## config.mk

```make
export PLATFORM = asap7
export DESIGN_NAME = mips_multicycle_control
export DESIGN_NICKNAME = d
export VERILOG_FILES = /design/src/rtl/mips_multicycle_control.sv
export SDC_FILE = /design/constraint.sdc
export NUM_CORES = 1
export LEC_CHECK = 0
export ABC_AREA = 1
export BUFFER_PORTS_ARGS = -buffer_cell BUFx2_ASAP7_75t_R
export CAP_MARGIN = 10
export CELL_PAD_IN_SITES_DETAIL_PLACEMENT = 1
export CELL_PAD_IN_SITES_GLOBAL_PLACEMENT = 2
export CORE_ASPECT_RATIO = 0.9
export CORE_MARGIN = 1.2
export CORE_UTILIZATION = 25
export CORNER = BC
export CTS_CLUSTER_SIZE = 12
export DETAILED_ROUTE_END_ITERATION = 16
export HOLD_SLACK_MARGIN = 2.0
export PLACE_DENSITY_LB_ADDON = 0.1
export RECOVER_POWER = 25
export SKIP_LAST_GASP = 1
export SYNTH_ARGS = -nofsm -noshare
export SYNTH_HDL_FRONTEND = slang
export SYNTH_SLANG_ARGS = --single-unit
```

## constraint.sdc

```tcl
# times in ps, capacitances in fF
create_clock -name clk -period 148 [get_ports clk]
set_input_delay 0 -clock clk [delete_from_list [all_inputs] [get_ports clk]]
set_output_delay 0 -clock clk [all_outputs]
set_load 1 [all_outputs]
```

## src/rtl/mips_multicycle_control.sv

```systemverilog
// rtl/mips_multicycle_control.sv - multicycle MIPS control FSM driving datapath selects, enables and ALU code
module mips_multicycle_control (
    input  logic       clk,
    input  logic       reset,
    input  logic [5:0] Op,
    input  logic [5:0] Funct,
    input  logic       Zero,
    output logic       PCEn,
    output logic       IorD,
    output logic       MemRead,
    output logic       MemWrite,
    output logic       IRWrite,
    output logic       RegDst,
    output logic       MemtoReg,
    output logic       RegWrite,
    output logic       ALUSrcA,
    output logic [1:0] ALUSrcB,
    output logic [1:0] PCSource,
    output logic [3:0] ALUoperation,
    output logic       InstrDone,
    output logic       IllegalOp,
    output logic [3:0] State
);

    typedef enum logic [3:0] {
        S_FETCH  = 4'd0,
        S_DECODE = 4'd1,
        S_MEMADR = 4'd2,
        S_MEMRD  = 4'd3,
        S_MEMWB  = 4'd4,
        S_MEMWR  = 4'd5,
        S_EXEC   = 4'd6,
        S_ALUWB  = 4'd7,
        S_BRANCH = 4'd8,
        S_JUMP   = 4'd9,
        S_ADDIEX = 4'd10,
        S_ADDIWB = 4'd11
    } state_t;

    localparam logic [5:0] OP_RTYPE = 6'h00;
    localparam logic [5:0] OP_LW    = 6'h23;
    localparam logic [5:0] OP_SW    = 6'h2B;
    localparam logic [5:0] OP_BEQ   = 6'h04;
    localparam logic [5:0] OP_J     = 6'h02;
    localparam logic [5:0] OP_ADDI  = 6'h08;

    localparam logic [3:0] ALU_AND = 4'b0000;
    localparam logic [3:0] ALU_OR  = 4'b0001;
    localparam logic [3:0] ALU_ADD = 4'b0010;
    localparam logic [3:0] ALU_SUB = 4'b0110;
    localparam logic [3:0] ALU_SLT = 4'b0111;
    localparam logic [3:0] ALU_NOR = 4'b1000;

    state_t     state;
    state_t     next_state;
    logic       is_load;
    logic       pcwrite;
    logic       branch;
    logic       funct_ok;
    logic [3:0] funct_alu;

    // Load/store choice is captured in DECODE so MEMADR does not depend on Op later.
    always_ff @(posedge clk or posedge reset) begin
        if (reset) begin
            state   <= S_FETCH;
            is_load <= 1'b0;
        end else begin
            state <= next_state;
            if (state == S_DECODE) begin
                is_load <= (Op == OP_LW);
            end
        end
    end

    always_comb begin
        funct_ok  = 1'b1;
        funct_alu = ALU_AND;
        case (Funct)
            6'h20:   funct_alu = ALU_ADD;
            6'h22:   funct_alu = ALU_SUB;
            6'h24:   funct_alu = ALU_AND;
            6'h25:   funct_alu = ALU_OR;
            6'h2A:   funct_alu = ALU_SLT;
            6'h27:   funct_alu = ALU_NOR;
            default: funct_ok  = 1'b0;
        endcase
    end

    always_comb begin
        next_state   = S_FETCH;
        pcwrite      = 1'b0;
        branch       = 1'b0;
        IorD         = 1'b0;
        MemRead      = 1'b0;
        MemWrite     = 1'b0;
        IRWrite      = 1'b0;
        RegDst       = 1'b0;
        MemtoReg     = 1'b0;
        RegWrite     = 1'b0;
        ALUSrcA      = 1'b0;
        ALUSrcB      = 2'b00;
        PCSource     = 2'b00;
        ALUoperation = ALU_AND;
        InstrDone    = 1'b0;
        IllegalOp    = 1'b0;
        case (state)
            S_FETCH: begin
                MemRead      = 1'b1;
                IRWrite      = 1'b1;
                ALUSrcB      = 2'b01;
                ALUoperation = ALU_ADD;
                pcwrite      = 1'b1;
                next_state   = S_DECODE;
            end
            S_DECODE: begin
                ALUSrcB      = 2'b11;
                ALUoperation = ALU_ADD;
                case (Op)
                    OP_LW, OP_SW: next_state = S_MEMADR;
                    OP_RTYPE:     next_state = funct_ok ? S_EXEC : S_FETCH;
                    OP_BEQ:       next_state = S_BRANCH;
                    OP_J:         next_state = S_JUMP;
                    OP_ADDI:      next_state = S_ADDIEX;
                    default:      next_state = S_FETCH;
                endcase
                if (next_state == S_FETCH) begin
                    IllegalOp = 1'b1;
                    InstrDone = 1'b1;
                end
            end
            S_MEMADR: begin
                ALUSrcA      = 1'b1;
                ALUSrcB      = 2'b10;
                ALUoperation = ALU_ADD;
                next_state   = is_load ? S_MEMRD : S_MEMWR;
            end
            S_MEMRD: begin
                MemRead    = 1'b1;
                IorD       = 1'b1;
                next_state = S_MEMWB;
            end
            S_MEMWB: begin
                RegWrite  = 1'b1;
                MemtoReg  = 1'b1;
                InstrDone = 1'b1;
            end
            S_MEMWR: begin
                MemWrite  = 1'b1;
                IorD      = 1'b1;
                InstrDone = 1'b1;
            end
            S_EXEC: begin
                ALUSrcA      = 1'b1;
                ALUoperation = funct_alu;
                next_state   = S_ALUWB;
            end
            S_ALUWB: begin
                RegDst    = 1'b1;
                RegWrite  = 1'b1;
                InstrDone = 1'b1;
            end
            S_BRANCH: begin
                ALUSrcA      = 1'b1;
                ALUoperation = ALU_SUB;
                PCSource     = 2'b01;
                branch       = 1'b1;
                InstrDone    = 1'b1;
            end
            S_JUMP: begin
                PCSource  = 2'b10;
                pcwrite   = 1'b1;
                InstrDone = 1'b1;
            end
            S_ADDIEX: begin
                ALUSrcA      = 1'b1;
                ALUSrcB      = 2'b10;
                ALUoperation = ALU_ADD;
                next_state   = S_ADDIWB;
            end
            S_ADDIWB: begin
                RegWrite  = 1'b1;
                InstrDone = 1'b1;
            end
            default: next_state = S_FETCH;
        endcase
        PCEn = pcwrite | (branch & Zero);
        // Reset holds the state at FETCH, so FETCH strobes must be masked explicitly.
        if (reset) begin
            PCEn         = 1'b0;
            IorD         = 1'b0;
            MemRead      = 1'b0;
            MemWrite     = 1'b0;
            IRWrite      = 1'b0;
            RegDst       = 1'b0;
            MemtoReg     = 1'b0;
            RegWrite     = 1'b0;
            ALUSrcA      = 1'b0;
            ALUSrcB      = 2'b00;
            PCSource     = 2'b00;
            ALUoperation = ALU_AND;
            InstrDone    = 1'b0;
            IllegalOp    = 1'b0;
        end
    end

    assign State = state;

endmodule

```

* Word level (Yosys, flattened, before mapping)
Cells that the tools add are included.
** Word-level totals
- Register bits :: 5
- Word-level logic and storage cells :: 76
- Output and inout port bits :: 23
** Cells by class
- Bitwise gates (word level) :: 2
- Reduce and logical (&&, ||, !) cells :: 13
- Multiplexer cells :: 37
- Eq/ne operators :: 22
** Operators with widths (count)
- $eq 6x6->1 const B :: 8
- $pmux 4 s5 :: 2
- $mux 1 :: 24
- $pmux 4 s6 :: 1
- $eq 4x3->1 const B :: 4
- $eq 4x4->1 const B :: 4
- $pmux 4 s3 :: 1
- $reduce_or 6->1 :: 2
- $reduce_or 2->1 :: 5
- $eq 4x2->1 const B :: 2
- $logic_not 4->1 :: 2
- $mux 4 :: 2
- $reduce_or 4->1 :: 2
- $eq 6x2->1 const B :: 1
- $eq 6x3->1 const B :: 1
- $eq 6x4->1 const B :: 1
- $logic_not 6->1 :: 1
- $mux 3 :: 2
- $pmux 2 s3 :: 1
- $eq 4x1->1 const B :: 1
- $mux 2 :: 2
- $pmux 2 s2 :: 1
- $reduce_or 3->1 :: 1
- $pmux 1 s2 :: 1
- other kinds (2) :: 2

* Depth between registers and ports, before layout
Gate-level depths: netlist of the first run.
- Depth after elaboration :: 10
- Depth in mapped cells :: 7

* Worst setup path after synthesis of the first run
Ideal clock, no wire load.
- Kind :: register -> register
- Start :: reg state[2], in the netlist State[2]
- End :: reg state[3], in the netlist State[3]
- Data arrival time :: 133.1 ps
- Stages on the path, launching flop included :: 7
- Data required time :: 132.8 ps
- Slack :: -0.4 ps
- Path buffers :: 1
- Clock period less this slack :: 148.4 ps
- Library setup time :: 15.2 ps
- Cells stage by stage :: DFFASRHQNx1 -> BUFx6f -> AND2x2 -> AND2x2 -> INVx2 -> AO21x1 -> OAI21x1
** Between the ends
- Longest elaborated chain between the ends :: 2
- Elaborated cells on any way between the ends :: 7
- Those cells by class :: eq/ne (5); mux (1); reduce/logical (1)
** RTL lines
- from (decl) :: RTL line 54 : state_t state;
- from (signal assigned) :: RTL line 68 : state <= next_state;
- $eq 4x4->1 (tied with other cells) :: RTL line 106 : case (state)
- $pmux 4 s6 (*) :: RTL line 106
- named net next_state[3] :: RTL line 55 : state_t next_state;
Mark *: on every way through the listed nets, which the timed path passes. The rest lies on a longest branch.
A chain may end at the register's enable or synchronous reset.

* Worst setup path in the final report of the first run
- Start :: reg state[1], in the netlist State[1]
- End :: out ALUSrcB[1]
** Between the ends
- Longest elaborated chain between the ends :: 4
- Elaborated cells on any way between the ends :: 7
- Those cells by class :: eq/ne (3); mux (2); reduce/logical (2)
** RTL lines
- $eq 4x4->1 / $eq 4x2->1 (equally long branches) :: RTL line 106
- $reduce_or 2->1 (no line)
- $pmux 2 s3 (*) :: RTL line 106
- $mux 2 (*) :: RTL line 188 : if (reset) begin
- to (decl) :: RTL line 17 : output logic [1:0] ALUSrcB,
Every way passes the cells marked *; elsewhere a longest branch is shown, timed or not.

==> results of run 1 <==
## metal layers
metal	part of all wire	global-route usage
M2	0.37	0.102
M3	0.48	0.109
M4	0.061	0.0113
M5	0.078	0.0279
M6	0	0
M7	0	0
## final cells by class
class                   count  area [um2]
well taps                  46        1.34
repair buffers             63        5.79
multi-input cells          85        9.30
inverters                  21        1.18
clock buffers               4       0.292
flip-flops and latches      5        1.90
tie cells                   5       0.219
fillers                   346        25.3
## timing repair
item,in CTS,in global routing
pin swaps,10,8
gates resized for setup,15,14
setup endpoints to repair,20,24
setup buffers,10,6
## cell usage after synthesis (2+ instances only)
cell type    number
AOI21x1           3
INVx2             5
NOR2x1           17
AND3x1            8
OAI21x1          10
OA211x2           3
INVx1            14
NAND2x1           9
DFFASRHQNx1       5
NAND3x1           6
AND4x1            2
AO21x1            7
AND2x2           11
## path summary, 6_finish.rpt
check	from	slack [ps]	end	cells past startpoint
max in group asynchronous	reset	106	State[3]	3
min in group asynchronous	reset	22	State[2]	3
min	Op[4]	9	is_load	4
min reg2reg	is_load	58	State[2]	2
max	State[1]	-26	ALUSrcB[1]	6
max reg2reg	State[2]	-5	State[3]	7
## kinds of logic (layout without fill, tap and decap cells)
group                  after synthesis  after routing  synth area share
AND/OR/NAND/NOR                     59             59             0.480
AO/OA/AOI/OAI                       26             26             0.242
buffers and inverters               24             88             0.118
flip-flops                           5              5             0.156
other                                1              5           0.00360
## report_power, final
group | internal (mW) | total [mW] | switching (mW)
logic | 0.200 | 0.359 | 0.159
clock network | 0.0354 | 0.0565 | 0.0211
registers | 0.0450 | 0.0538 | 0.00882
## metrics by stage
step	hold WS, ps	util
after floorplan	5.55	-
after global placement	34.6	0.378
after detailed placement	34.7	0.378
after CTS	9.31	0.420
after global routing	10.1	0.442
final	9.37	0.442
## flip-flops by register name, indices dropped and copies added, names as in the netlist
| name | flops |
|---|---|
| is_load | 1 |
| State | 4 |
## worst min-delay path: stages
cell and delay (ps):
BUFx2 12, NOR2x1 10, AND3x1 12, AO21x1 14
## cells in the final DEF (no fill, tap or decap), types with 5 or more instances in the layout
master and n:
BUFx2 29, BUFx3 27, INVx1 14, NOR2x1 13, BUFx6f 11, OAI21x1 10
AND2x2 8, AND3x1 8, AO21x1 7, NAND2x1 7, NAND3x1 6, DFFASRHQNx1 5
TIEHIx1 5, NOR2x2 5
==> metrics.md, run 1 <==
| Metric | Value |
|---|---|
| Layout Nets | 199 |
| Main flop type after synthesis | DFFASRHQNx1 |
| WL/cell | 1.57 um |
| Via-per-instance ratio | 5.40 |
| DR WL M3 | 174 um |
| First-pass GRT wire length | 584 um |
| Die width | 9.75 um |
| Area share of the largest cell type after synthesis | 0.156 |
| Maxcap violations | 0 |
| Initial core utilization | 0.268 |
| Fraction of registers with async set/reset | 1.00 |
| Total Routing Usage GR | 0.0514 |
| Detailed Place HPWL | 296 um |
| Netlist cell types | 28 |
| Die area | 87.8 um2 |
| CTS Buf Count | 3 |
| Max Root-Sink Buffers | 2 |
| Port Buf Inserts | 37 |
| Worst-Margin Slew | 68.6 ps |
| Area Growth Syn to Fin | 64.8% |
| Final GP Congestion | 0.515 |
| CP Buf/Inv Count | 3 |
| DRT Wirelength | 359 um |
| Hold buffers post-CTS | 0 |
| Final min period | 174 ps |
| Final Hold Vio Count | 0 |
| Critical Path Start Type | flop |
| CP max FO | 5 |
| Leak | 14.8 nW |
| Worst rel slew slack | 0.786 |
| M2 Wirelength | 134 um |
| Maximum clock frequency | 5750 MHz |
| Die H | 9.01 um |
| Min-Delay Path Class | input port to flop |
| Dominant delay contributor by cell family on the critical path | buffers and inverters |
| # diodes | 0 |
| GR Overflow Total | 0 |
| DRT Pass-1 Iters | 3 |
| Post-route insts no fill | 229 |
| Worst vdd ir | 4760 uV |
| Post-place setup slack | -2.59 ps |
| Pins Over Slew Limit | 0 |
| Setup WS post-layout | -25.9 ps |
| Top Ports | 38 |
| Synth Warn # | 1 |
| CTS tree | done |
| Post-synthesis average cell area | 0.106 um2 |
| Largest net degree at the start of global routing | 14 |
| WS Path Type | flop to primary output |
| Failing checks | setup timing |
| Post-route cell area | 20.0 um2 |
| # rows | 23 |
| Clock transition at path regs | 9 ps |
| Placed cells | 209 |
| Sink Count | 5 |
| DRC viols | 0 |
| CP required | 148 ps |
| Clock H-tree levels | 1 |
| Post-synthesis sequential area ratio | 0.156 |
| Seq cells post-synth | 5 |
| Via total after detailed routing | 1,236 |
| Placed Area | 17.1 um2 |
| M4 WL | 22 um |
| Clock Latency Late Sink | 26 ps |
| Final Power | 0.469 mW |
| Delay of the slowest critical-path stage | 42 ps |
| Post-Synthesis Cells | 115 |
| Clock root buffer | BUFx2 |
| Arrival time at the worst endpoint | 174 ps |
| Mapped Area | 12.1 um2 |
| Top post-synthesis cells by area | DFFASRHQNx1, NOR2x1, OAI21x1 |
| Antenna Violating Nets Remaining | 0 |
| Status | finished, violations left |
| Slowest-stage cell, CP | DFFASRHQNx1 |
| Fraction of layout cells with a size suffix above 1 | 0.536 |
| Vias in the first global route | 1,266 |
| Worst-path cell chain | BUFx6f, BUFx3, AND3x1, AO21x1, AND3x1, BUFx3 |
| RSZ-0062 raised after global routing | yes |
| Crit share post-route | 1.17 |
| Cell taking the most area after synthesis | DFFASRHQNx1 |
| Finish-stage setup viols | 21 |
| Initial DRC count | 13 |
| Final TNS setup | -313 ps |
| Pwr Density | 23,400 mW/mm2 |
| Core Region | 45.3 um2 |
| Clk_skew | 1.02 ps |
| Critical Path End Type | primary output |
No activity file was read; power rests on OpenSTA's default activity.
==> run 2, diff against run 1 <==
--- a/config.mk
+++ b/config.mk
@@ -5,17 +5,17 @@
 export SDC_FILE = /design/constraint.sdc
 export NUM_CORES = 1
 export LEC_CHECK = 0
-export ABC_AREA = 1
 export BUFFER_PORTS_ARGS = -buffer_cell BUFx2_ASAP7_75t_R
 export CAP_MARGIN = 10
 export CELL_PAD_IN_SITES_DETAIL_PLACEMENT = 1
 export CELL_PAD_IN_SITES_GLOBAL_PLACEMENT = 2
 export CORE_ASPECT_RATIO = 0.9
 export CORE_MARGIN = 1.2
-export CORE_UTILIZATION = 25
+export CORE_UTILIZATION = 23
 export CORNER = BC
 export CTS_CLUSTER_SIZE = 12
 export DETAILED_ROUTE_END_ITERATION = 16
+export GPL_TIMING_DRIVEN = 0
 export HOLD_SLACK_MARGIN = 2.0
 export PLACE_DENSITY_LB_ADDON = 0.1
 export RECOVER_POWER = 25
==> run 2 against run 1 <==
The flow still finishes with violations (setup timing); sequential cell count unchanged; non-clock buffer count is 2 lower; synthesized cell count decreased by 11%; clock skew grew 0.079 ps; clock-buffer cell count stayed put; wire length is 5.3% lower; first-iteration DRC count fell by 69%; combinational power down 19%; die area is 5.7% lower; critical endpoint is now RegWrite; largest cell class unchanged; largest power group unchanged.
==> metrics.md, run 2 <==
| Metric | Value |
|---|---|
| Mapped Area | 10.3 um2 (was 12.1 um2) |
| Final TNS setup | -220 ps (was -313 ps) |
| Main flop type after synthesis | DFFASRHQNx1 (unchanged) |
| RSZ-0062 raised after global routing | yes (unchanged) |
| Die area | 82.8 um2 (was 87.8 um2) |
| Dominant delay contributor by cell family on the critical path | buffers and inverters (unchanged) |
| Maxcap violations | 0 (unchanged) |
| Clock Latency Late Sink | 26 ps (about the same) |
| Post-route insts no fill | 210 (was 229) |
| Pwr Density | 22,600 mW/mm2 (was 23,400 mW/mm2) |
| FF-to-FF path depth | 6 (was 7) |
| Max Root-Sink Buffers | 2 (unchanged) |
| Most frequent cells in the layout | BUFx2, BUFx3, INVx1, AND3x1, AO21x1 (was BUFx2, BUFx3, INVx1, NOR2x1, BUFx6f) |
| CTS Buf Count | 3 (unchanged) |
| Worst vdd ir | 3860 uV (was 4760 uV) |
| Placed cells | 187 (was 209) |
| Core Region | 41.4 um2 (was 45.3 um2) |
| Slowest-stage cell, CP | DFFASRHQNx1 (unchanged) |
| Leak | 12.6 nW (was 14.8 nW) |
| Share of total power in combinational logic | 0.728 (was 0.765) |
| Delay of the slowest critical-path stage | 41 ps (was 42 ps) |
| Failing checks | setup timing (unchanged) |
| FF-to-FF Start | State[2] (unchanged) |
| Worst-Margin Slew | 31.5 ps (was 68.6 ps) |
| # diodes | 0 (unchanged) |
| Detailed Place HPWL | 263 um (was 296 um) |
| DRT Pass-1 Iters | 2 (was 3) |
| Via total after detailed routing | 1,187 (was 1,236) |
| Top post-synthesis cells by area | DFFASRHQNx1, AND3x1, AND4x1 (was DFFASRHQNx1, NOR2x1, OAI21x1) |
| Die H | 8.76 um (was 9.01 um) |
| Final Hold Vio Count | 0 (unchanged) |
| Maximum clock frequency | 5850 MHz (was 5750 MHz) |
| Status | finished, violations left (unchanged) |
| WL/cell | 1.62 um (was 1.57 um) |
| Fraction of layout cells with a size suffix above 1 | 0.578 (was 0.536) |
| Min-Delay Path Class | input port to flop (unchanged) |
| DRC viols | 0 (unchanged) |
| Antenna Violating Nets Remaining | 0 (unchanged) |
| First-pass GRT wire length | 571 um (was 584 um) |
| Initial core utilization | 0.249 (was 0.268) |
| Clk_skew | 1.10 ps (was 1.02 ps) |
| Top Ports | 38 (unchanged) |
| CP max FO | 7 (was 5) |
| Clock transition at path regs | 9 ps (about the same) |
| GR Overflow Total | 0 (unchanged) |
| Final min period | 171 ps (was 174 ps) |
| Int Pwr | 0.245 mW (was 0.280 mW) |
| Post-Synthesis Cells | 102 (was 115) |
| Port Buf Inserts | 37 (unchanged) |
| Most common cell after layout, fill and taps aside | BUFx2 (unchanged) |
| Sw Ratio | 0.386 (was 0.402) |
| Via-per-instance ratio | 5.65 (was 5.40) |
| Crit path launch | State[3] (was State[1]) |
| Synth Warn # | 1 (unchanged) |
| Synth top cells by count | INVx1, AND3x1, AO21x1 (was NOR2x1, INVx1, AND2x2) |
| M2 Wirelength | 134 um (unchanged) |
| Most frequent cell after synthesis | INVx1 (was NOR2x1) |
| Vias in the first global route | 1,265 (was 1,266) |
| Finish-stage setup viols | 21 (unchanged) |
| DR WL M3 | 169 um (was 174 um) |
| Arrival time at the worst endpoint | 171 ps (was 174 ps) |
| Seq pwr share | 0.132 (was 0.115) |
| CP dominant cell by count | BUFx6f |
| Layout Nets | 182 (was 199) |
| Fraction of registers with async set/reset | 1.00 (unchanged) |
| Largest net degree at the start of global routing | 11 (was 14) |
| Clock root buffer | BUFx2 (unchanged) |
| Worst-path cell chain | BUFx6f, BUFx6f, XOR2x2, AND3x1, OA21x2, BUFx2 (was BUFx6f, BUFx3, AND3x1, AO21x1, AND3x1, BUFx3) |
| Crit share post-route | 1.16 (was 1.17) |
| Initial DRC count | 4 (was 13) |
| R2R Path End | State[1] (was State[3]) |
| Worst rel slew slack | 0.902 (was 0.786) |
| CP Capture Point | RegWrite (was ALUSrcB[1]) |
| Final core occ | 0.427 (was 0.442) |
| Area share of the largest cell type after synthesis | 0.184 (was 0.156) |
| Post-place setup slack | -18.0 ps (was -2.59 ps) |
| Critical Path End Type | primary output (unchanged) |
| Critical path depth | 6 (unchanged) |
| Pins Over Slew Limit | 0 (unchanged) |
| Switching pwr | 0.154 mW (was 0.189 mW) |
| Setup WS post-layout | -23.0 ps (was -25.9 ps) |
| CP required | 148 ps (about the same) |
| Sink Count | 5 (unchanged) |
| Post-synthesis sequential area ratio | 0.184 (was 0.156) |
| Netlist cell types | 24 (was 28) |
| Total Routing Usage GR | 0.0527 (was 0.0514) |
| DRT Wirelength | 340 um (was 359 um) |
| Highest metal used | M5 (unchanged) |
| Cell taking the most area after synthesis | DFFASRHQNx1 (unchanged) |
| Critical Path Start Type | flop (unchanged) |
| M4 WL | 23 um (was 22 um) |
| CTS tree | done (unchanged) |
| Reg2reg setup slack | -3 ps (was -5 ps) |
| Clock H-tree levels | 1 (unchanged) |
| Max reg flops | 4 (unchanged) |
| # rows | 22 (was 23) |
| Post-synthesis average cell area | 0.101 um2 (was 0.106 um2) |
| Final Power | 0.399 mW (was 0.469 mW) |
| CP Buf/Inv Count | 3 (unchanged) |
| WS Path Type | flop to primary output (unchanged) |
| Seq cells post-synth | 5 (unchanged) |
| Area Growth Syn to Fin | 71.2% (was 64.8%) |
| Clock share of power | 0.140 (was 0.120) |
| Die width | 9.46 um (was 9.75 um) |
| Final GP Congestion | 0.503 (was 0.515) |
run 2: cell count changes in the layout (fill, tap and decap cells not counted), sizes merged, moves of 3 or more:
cell   previous run  this run
NOR2             18         3
AND3              8        13
NAND2            10         2
OA21              0         7
NAND3             6         0
AND2             11         8
AND4              3         8
OR3               1         4
OR5               0         4
OAI21            10         2
run 2: power groups by stage:
| stage | clock (mW) | sequential (mW) | combinational [mW] |
|---|---|---|---|
| 2_1_floorplan | 0 | 0.0498 | 0.141 |
| 3_3_place_gp | 0 | 0.0503 | 0.202 |
| 3_5_place_dp | 0 | 0.0504 | 0.204 |
| 4_1_cts | 0.0571 | 0.0525 | 0.255 |
| 5_1_grt | 0.0595 | 0.0528 | 0.306 |
| 6_report | 0.0560 | 0.0525 | 0.291 |
run 2: worst min-delay path by stage:
stage | startpoint | endpoint | slack (ps) | depth (start not counted)
final | Op[4] | is_load | 4 | 4
after global routing | Op[4] | is_load | 5 | 4
after CTS | Op[4] | is_load | 4 | 4
after detailed placement | reset | State[3] | 11 | 2
after global placement | reset | State[0] | 11 | 2
after floorplan | reset | State[0] | -2 | 1
run 2: final cells by class:
type | instances | area, um2
tap | 44 | 1.28
fill | 313 | 23.7
clock buffer | 4 | 0.292
inverter | 19 | 0.919
sequential | 5 | 1.90
tie | 5 | 0.219
buffer | 5 | 0.583
multi-input combinational | 72 | 7.74
timing repair buffer | 56 | 4.74
run 2: what timing repair did:
action,in CTS,in global routing
hold buffers,2,0
endpoints found under the setup margin,24,23
gates cloned,0,0
hold endpoints to repair,5,0
setup buffers,12,6
pin swaps,7,6
gates resized for setup,22,13
run 2: per-stage QoR:
stage | hold WS [ps] | area (um2)
floorplan | -2.23 | 10.8
global placement | 10.9 | 14.8
detailed placement | 11.1 | 14.8
CTS | 3.71 | 16.8
global route | 5.28 | 17.7
finish | 4.47 | 17.7
run 2: kinds of logic after synthesis:
logic type | synth area share
and+or+nand+nor | 0.432
adders and majority gates | 0.0127
buffers and inverters | 0.119
xor gates and xnor gates | 0.0466
DFF | 0.184
AOI/OAI and AO/OA | 0.202
other | 0.00424
run 2: tightest hold or removal path, stage by stage:
cell    delay (ps)
BUFx2           12
INVx1            5
AND4x1          11
AO21x1          13
run 2: routing by layer:
layer  track usage  vias to the layer above
M4          0.0184                       20
M5          0.0158                        0
M2           0.104                      627
M3           0.115                       56
M6               0                        0
M7               0                        -
M1               -                      484
